===== src/rtl/pwm_multichannel.sv =====
// N-channel PWM generator on one shared time base.
// Features: clock prescaler, edge- or center-aligned counting, and shadowed duty
// registers that only take effect at period boundaries.
module pwm_multichannel #(
    parameter int unsigned CHANNELS   = 3,
    parameter int unsigned WIDTH      = 8,
    parameter int unsigned PRESCALE_W = 8
) (
    input  logic                         clk,
    input  logic                         rst,
    input  logic                         enable,
    input  logic [PRESCALE_W-1:0]        prescale,
    input  logic                         align_mode,
    input  logic [CHANNELS*WIDTH-1:0]    duty_in,
    input  logic                         duty_wr,
    output logic [CHANNELS-1:0]          pwm_out,
    output logic                         period_start,
    output logic                         pending
);

    localparam int unsigned DW = CHANNELS * WIDTH;
    // Last counter value before a wrap / turnaround (MAX-1).
    localparam logic [WIDTH-1:0] TOP = {{(WIDTH-1){1'b1}}, 1'b0};

    logic [PRESCALE_W-1:0] pcnt;
    logic [WIDTH-1:0]      cnt;
    logic                  dir_down;
    logic                  mode;
    logic [DW-1:0]         shadow;
    logic [DW-1:0]         active;

    logic                  tick_c;
    logic [WIDTH-1:0]      cnt_nxt_c;
    logic                  dir_nxt_c;
    logic                  boundary_c;
    logic [CHANNELS-1:0]   cmp_c;

    // A prescale lowered below the running pcnt ticks at once rather than
    // wrapping through the whole pcnt range.
    assign tick_c = (pcnt >= prescale);

    // Next counter position and direction for the latched alignment mode.
    always_comb begin
        cnt_nxt_c = cnt;
        dir_nxt_c = dir_down;
        if (!mode) begin
            cnt_nxt_c = (cnt == TOP) ? '0 : cnt + WIDTH'(1);
        end else if (!dir_down) begin
            if (cnt == TOP) dir_nxt_c = 1'b1;
            else            cnt_nxt_c = cnt + WIDTH'(1);
        end else begin
            if (cnt == '0)  dir_nxt_c = 1'b0;
            else            cnt_nxt_c = cnt - WIDTH'(1);
        end
    end

    // A period begins on the tick that lands the counter on 0 going up.
    assign boundary_c = enable & tick_c & (cnt_nxt_c == '0) & ~dir_nxt_c;

    // Per-channel duty compare against the current counter value.
    always_comb begin
        cmp_c = '0;
        for (int k = 0; k < int'(CHANNELS); k++) begin
            cmp_c[k] = (cnt < active[k*WIDTH +: WIDTH]);
        end
    end

    // Time base, shadow/active duty handling and registered outputs.
    always_ff @(posedge clk or posedge rst) begin
        if (rst) begin
            pcnt         <= '0;
            cnt          <= '0;
            dir_down     <= 1'b0;
            mode         <= 1'b0;
            shadow       <= '0;
            active       <= '0;
            pending      <= 1'b0;
            pwm_out      <= '0;
            period_start <= 1'b0;
        end else begin
            if (!enable) begin
                // Idle: park the time base and keep duty/mode current so the
                // first period after enable uses the latest values.
                pcnt         <= '0;
                cnt          <= '0;
                dir_down     <= 1'b0;
                pwm_out      <= '0;
                period_start <= 1'b0;
                active       <= shadow;
                mode         <= align_mode;
                pending      <= duty_wr;
            end else begin
                pcnt <= tick_c ? '0 : pcnt + PRESCALE_W'(1);
                if (tick_c) begin
                    cnt      <= cnt_nxt_c;
                    dir_down <= dir_nxt_c;
                end
                period_start <= boundary_c;
                if (boundary_c) begin
                    mode <= align_mode;
                    if (pending) active <= shadow;
                end
                // A write on the boundary cycle keeps pending set for the next period.
                pending <= duty_wr | (pending & ~boundary_c);
                pwm_out <= cmp_c;
            end
            if (duty_wr) shadow <= duty_in;
        end
    end

endmodule


===== config.mk =====
export PLATFORM = ihp-sg13g2
export DESIGN_NAME = pwm_multichannel
export DESIGN_NICKNAME = d
export VERILOG_FILES = /design/src/rtl/pwm_multichannel.sv
export SDC_FILE = /design/constraint.sdc
export NUM_CORES = 1
export LEC_CHECK = 0
export BUFFER_PORTS_ARGS = -buffer_cell sg13g2_buf_2
export CAP_MARGIN = 25
export CORE_UTILIZATION = 51
export CTS_CLUSTER_DIAMETER = 120
export DETAILED_ROUTE_END_ITERATION = 16
export PLACE_DENSITY = 0.72
export REMOVE_ABC_BUFFERS = 1
export SYNTH_ARGS = -nofsm -noshare
export SYNTH_HDL_FRONTEND = slang
export SYNTH_SLANG_ARGS = --single-unit

===== constraint.sdc =====
create_clock -name clk -period 3.2 [get_ports clk]
set_input_delay 0.48 -clock clk [delete_from_list [all_inputs] [get_ports clk]]
set_output_delay 0.48 -clock clk [all_outputs]
set_load 0.05 [all_outputs]

==> results.txt, run 1 <==
Overflow left after global routing: 0
CP startpoint: cnt[1]$_DFFE_PP0P_
Fmax: 406 MHz
Post-Syn Instances: 396
Area Overhead vs Synth: 9.53%
Setup TNS: 0 ps
DR DRC count: 0
Core Util, Final: 0.581
DRT iter0 DRCs: 166
Initial antenna violation count: 0
Core Region: 0.0133 sq mm
DR WL/cell: 23.4 um
Clk buf depth: 2
Number of distinct library cells after synthesis: 32
Setup Skew: 3.61 ps
Main flop type after synthesis: dfrbpq_1
Postcts setup bufs: 0
R2r startpoint: cnt[1]$_DFFE_PP0P_
Initial Util: 0.531
Crit end category: flip-flop
Failing checks: max-fanout violations
First-pass GRT wire length: 18000 um
Synthesized flop and latch total: 71
TritonCTS clock tree: built
Die Width: 153 um
Final wirelength: 11100 um
CP max FO: 8
Period utilisation layout: 0.769
CP startpoint kind: flip-flop
Site Rows: 30
Num tapcells: 0
Hold Buf Count CTS: 0
Clk slew on worst S/H paths: 30 ps
Top cells by count, synth: 71 x dfrbpq_1, 48 x mux2_1, 33 x nand2_1, 33 x nor2_1, 28 x o21ai_1
Metal3 Routed Length: 4840 um
Slew Limit Fails: 0
Die area: 0.0233 sq mm
Final Critical Period: 2460 ps
Most common cell in the synthesized netlist: dfrbpq_1
Diode count: 0
Total CTS buffers: 17
GRT Util Overall: 0.0669
Top post-synthesis cells by area: dfrbpq_1 49%, mux2_1 12%, o21ai_1 3.6%, a21oi_1 3.5%, nand2_1 3.4%
Relative max-transition margin: 0.792
Outcome: finished, violations left
Hold crit path type: reg -> reg
Hold Violations, Final: 0
Via density per instance: 6.32
Metal2 wire length: 5720 um
Peak VDD IR: 5.64 mV
Synthesized area: 0.00705 sq mm
Crit path arrival time: 2680 ps
DP Wirelength: 8640 um
ANT nets after route: 0
Max-fanout violation count: 1
Die Height: 153 um
# nets final: 502
Hold Startpoint: pending$_DFF_PP0_
Drt first pass iters: 4
Leakage: 388 nW
Share of layout cells above drive strength 1: 0.131
Vias: 2985
GP Congestion: 0.473
Routed wl Metal4: 498 um
Yosys warns: 1
Tightest Pin Transition: 521 ps
Critical path type: reg -> reg
Port buffer count: 41
Clock Tree Root: buf_4
Vias in the first global route: 2976
H-tree depth: 4
Post-synth top area share: 0.494
Worst EP required: 3420 ps
Boundary Pins: 42
MaxCap Viol Count: 0
Setup Viol. Count Final: 0
Sequential share of the synthesized area: 0.494
RSZ-0062 raised after global routing: no
Pin count of the biggest net entering global routing: 17
Largest area contributor in the netlist: dfrbpq_1
Worst skew pair latency: 330 ps
CTS Sinks: 71
Average size of a mapped cell: 17.8 sq um
Resized cells post-CTS: 0
Pwr/cell area: 271 mW/mm^2
==> per-layer routing <==
layer   global-route usage  vias to the layer above  share of wire
Metal2               0.171                     1304           0.52
Metal5                   0                        -              0
Metal1                   -                     1582              -
Metal3               0.105                       99           0.44
Metal4                   0                        0          0.045
==> area by class of cell <==
cell class / count / area [sq um]
clock buffer: 17 / 392
fill: 724 / 5560
timing repair buffer: 74 / 613
multi-input combinational: 279 / 3060
sequential: 71 / 3480
clock inverter: 9 / 49.0
inverter: 22 / 122
==> where the power goes <==
group | internal (W) | total, W | switching [W]
clock network | 0.000385 | 0.000623 | 0.000238
logic | 0.0000849 | 0.000151 | 0.0000661
registers | 0.00128 | 0.00132 | 0.0000356
total | 0.00175 | 0.00209 | 0.000339
==> placed cells by master, fill, tap and decap left out, types with 6 or more instances in the layout <==
cell type / instances
buf_8: 16
dfrbpq_1: 71
xnor2_1: 6
a21oi_1: 27
nand3_1: 9
nand2_1: 33
mux2_1: 48
buf_2: 42
o21ai_1: 28
inv_1: 30
buf_1: 32
nor2_1: 33
a221oi_1: 12
and2_1: 8
nand2b_1: 12
nor2b_1: 11
nor3_1: 16
==> critical path, stage by stage (launching register included) <==
cell and delay, ps:
dfrbpq_1 210, buf_1 150, or4_1 290, o21ai_1 170, a21o_1 120, a21oi_2 60
or4_1 230, or4_1 220, o21ai_1 420, buf_1 260, mux2_1 200
==> per-stage QoR <==
| stage | cell area, sq um | power (W) | hold WS [ps] | setup slack, ps | std cells |
|---|---|---|---|---|---|
| floorplan | 6660 | 0.00143 | 283 | 439 | 372 |
| detailed placement | 7280 | 0.00148 | 301 | 675 | 446 |
| CTS | 7720 | 0.00211 | 310 | 712 | 472 |
| finish | 7720 | 0.00209 | 313 | 738 | 472 |
| global route | 7720 | 0.00216 | 300 | 544 | 472 |
| global placement | 7280 | 0.00147 | 303 | 731 | 446 |
==> flip-flops by register name, summed over array words and instances (netlist names) <==
name / count
active: 24
cnt: 8
dir_down: 1
mode: 1
pcnt: 8
pending: 1
period_start: 1
pwm_out: 3
shadow: 24
==> final timing paths <==
kind	to	slack, ps	depth (start not counted)
max in group asynchronous	period_start$_DFF_PP0_	1910	5
hold reg to reg	pending$_DFF_PP0_	310	2
min in group asynchronous	shadow[15]$_DFFE_PP0P_	520	2
setup / recovery	active[5]$_DFFE_PP0P_	740	10
hold / removal	pending$_DFF_PP0_	310	2
setup reg to reg	active[5]$_DFFE_PP0P_	740	10
==> cells by family after synthesis <==
| family | Yosys count | share of synthesized area |
|---|---|---|
| and+or+nand+nor | 146 | 0.181 |
| AOI/OAI and AO/OA | 76 | 0.111 |
| DFF | 71 | 0.494 |
| xor gates and xnor gates | 8 | 0.0165 |
| buffers and inverters | 46 | 0.0716 |
| muxes | 49 | 0.126 |
Power figures use the tool's default switching activity.
==> run 2: changes to the inputs <==
--- a/config.mk
+++ b/config.mk
@@ -5,12 +5,13 @@
 export SDC_FILE = /design/constraint.sdc
 export NUM_CORES = 1
 export LEC_CHECK = 0
+export ABC_AREA = 1
 export BUFFER_PORTS_ARGS = -buffer_cell sg13g2_buf_2
 export CAP_MARGIN = 25
 export CORE_UTILIZATION = 51
 export CTS_CLUSTER_DIAMETER = 120
 export DETAILED_ROUTE_END_ITERATION = 16
-export PLACE_DENSITY = 0.72
+export PLACE_DENSITY = 0.73
 export REMOVE_ABC_BUFFERS = 1
 export SYNTH_ARGS = -nofsm -noshare
 export SYNTH_HDL_FRONTEND = slang
==> constraint.sdc (replaced) <==
create_clock -name clk -period 2.41 [get_ports clk]
set_input_delay 0.3615 -clock clk [delete_from_list [all_inputs] [get_ports clk]]
set_output_delay 0.3615 -clock clk [all_outputs]
set_load 0.05 [all_outputs]
==> results.txt, run 2 <==
Drt first pass iters: 4
Diode count: 0
Critical path type: reg -> reg
WHS Path Cells: 3
Vias in the first global route: 2951
Hold_ws: 191 ps
Leakage: 354 nW
Relative max-transition margin: 0.893
Peak VDD IR: 4.87 mV
Core Region: 0.0125 sq mm
CP max FO: 8
Period utilisation layout: 0.899
Die Width: 149 um
DRT iter0 DRCs: 204
Postcts setup bufs: 0
CP startpoint kind: flip-flop
First-pass GRT wire length: 17900 um
ANT nets after route: 0
Via density per instance: 5.86
Sequential share of the synthesized area: 0.524
Cell mode on critical path: nand2_1
MaxCap Viol Count: 0
Clk slew on worst S/H paths: 30 ps
Num tapcells: 0
Initial antenna violation count: 0
Core Util, Final: 0.601
Final wirelength: 10900 um
Crit end category: flip-flop
TritonCTS clock tree: built
Top post-synthesis cells by area: dfrbpq_1 52%, nand2_1 8.3%, mux2_1 6.6%, nand3_1 5.9%, nand2_2 3.6%
Resized cells post-CTS: 0
Post-synth top area share: 0.524
Crit path depth: 16
Crit path max-delay family: simple AND/OR/NAND/NOR gates
Largest area contributor in the netlist: dfrbpq_1
Routed wl Metal4: 271 um
Port buffer count: 41
Fmax: 462 MHz
Crit path arrival time: 2380 ps
Max stage delay on crit path: 270 ps
Share of layout cells above drive strength 1: 0.177
Die area: 0.0222 sq mm
CTS Sinks: 71
GP Congestion: 0.475
Most common cell in the synthesized netlist: nand2_1
Worst skew pair latency: 340 ps
H-tree depth: 4
Overflow left after global routing: 0
Max-fanout violation count: 1
Slew Limit Fails: 0
Most frequent cells in the layout: 76 x nand2_1, 71 x dfrbpq_1, 49 x inv_1
Initial Util: 0.532
RSZ-0062 raised after global routing: no
Post-Syn Instances: 412
Hold crit path type: in -> reg
Pwr/cell area: 365 mW/mm^2
Average size of a mapped cell: 16.1 sq um
Tightest Pin Transition: 267 ps
Synthesized flop and latch total: 71
Critical path cell sequence: nand2_1 -> nor2_1 -> nand3_1 -> nor2_1 -> nand2_1 -> nand3_1 -> nand2_1 -> nor2_1 -> nand2_1 -> nor2_2 -> nand3_1 -> buf_1 -> buf_1 -> buf_1 -> nand3_1 -> nand2_1
DR WL/cell: 22.0 um
Outcome: finished, violations left
Bufs and invs on worst path: 3
GRT Util Overall: 0.0720
Top cells by count, synth: 76 x nand2_1, 71 x dfrbpq_1, 43 x nand3_1
Failing checks: max-fanout violations
Worst EP required: 2630 ps
Number of distinct library cells after synthesis: 26
Vias: 2907
DR DRC count: 0
Register-to-Register Path Depth: 16
Clock Tree Root: buf_4
Total CTS buffers: 17
Area Overhead vs Synth: 12.9%
Filler instances: 669
Metal2 wire length: 5830 um
Commonest non-fill, non-tap cell in the layout: nand2_1
Main flop type after synthesis: dfrbpq_1
Final Critical Period: 2170 ps
Clk buf depth: 2
Slowest-stage cell, CP: dfrbpq_1
Boundary Pins: 42
Setup Skew: 7.33 ps
Yosys warns: 1
# nets final: 526
Metal3 Routed Length: 4810 um
Setup Viol. Count Final: 0
DP Wirelength: 8340 um
Hold Violations, Final: 0
Hold Buf Count CTS: 0
Setup TNS: 0 ps
Biggest regs: active x24, shadow x24
Die Height: 149 um
Synthesized area: 0.00663 sq mm
Pin count of the biggest net entering global routing: 17
Site Rows: 29
## run 2: cell types whose count changed after synthesis, moves of 7 or more
cell	change
mux2_1	-24
a221oi_1	-11
inv_1	+19
and2_1	-8
nand2_1	+43
nand3_1	+34
a22oi_1	+12
nand2b_1	-7
nand2_2	+22
a21oi_1	-20
## run 2: area by class of cell
type / instances / area (sq um) / share of cell area
sequential: 71 / 3480 / 0.464
clock inverter: 9 / 49.0 / 0.00654
multi-input combinational: 282 / 2720 / 0.363
timing repair buffer: 75 / 621 / 0.0828
inverter: 42 / 232 / 0.0310
clock buffer: 17 / 392 / 0.0523
## run 2: cells by family after synthesis
group                     after synthesis  synth area share
xor gates and xnor gates                5            0.0109
DFF                                    71             0.524
buffers and inverters                  59            0.0657
AOI/OAI and AO/OA                      50            0.0735
and+or+nand+nor                       203             0.260
muxes                                  24            0.0657
## run 2: stage by stage
| stage | total power (W) | instances | area [sq um] | setup WS [ps] |
|---|---|---|---|---|
| finish | 0.00274 | 496 | 7490 | 244 |
| global route | 0.00284 | 496 | 7490 | 5.33 |
| CTS | 0.00276 | 496 | 7490 | 279 |
| detailed placement | 0.00192 | 470 | 7050 | 317 |
| global placement | 0.00192 | 470 | 7050 | 391 |
| floorplan | 0.00185 | 395 | 6430 | 109 |
## run 2: per-layer routing
metal	vias up	part of all wire	GRT usage
Metal5	-	0	0
Metal4	0	0.025	0.000828
Metal3	66	0.44	0.111
Metal2	1266	0.53	0.185
Metal1	1575	-	-
## run 2: worst paths after layout
kind,start,endpoint,slack (ps)
max in group asynchronous,rst,pcnt[0]$_DFF_PP0_,1470
worst max register to register,cnt[0]$_DFFE_PP0P_,active[9]$_DFFE_PP0P_,240
worst min-delay path,align_mode,mode$_DFFE_PP0P_,190
worst max-delay path,cnt[0]$_DFFE_PP0P_,active[9]$_DFFE_PP0P_,240
worst min register to register,pcnt[0]$_DFF_PP0_,pcnt[0]$_DFF_PP0_,280
min in group asynchronous,rst,active[14]$_DFFE_PP0P_,390
## run 2: power by group
| part | internal [W] | switching [W] |
|---|---|---|
| clock | 0.000511 | 0.000317 |
| combinational | 0.0000858 | 0.0000932 |
| sequential | 0.00169 | 0.0000423 |
## run 2: worst min-delay path, cell delays in order
cell and delay (ps):
buf_2 60, a21oi_1 40, nor2_1 40
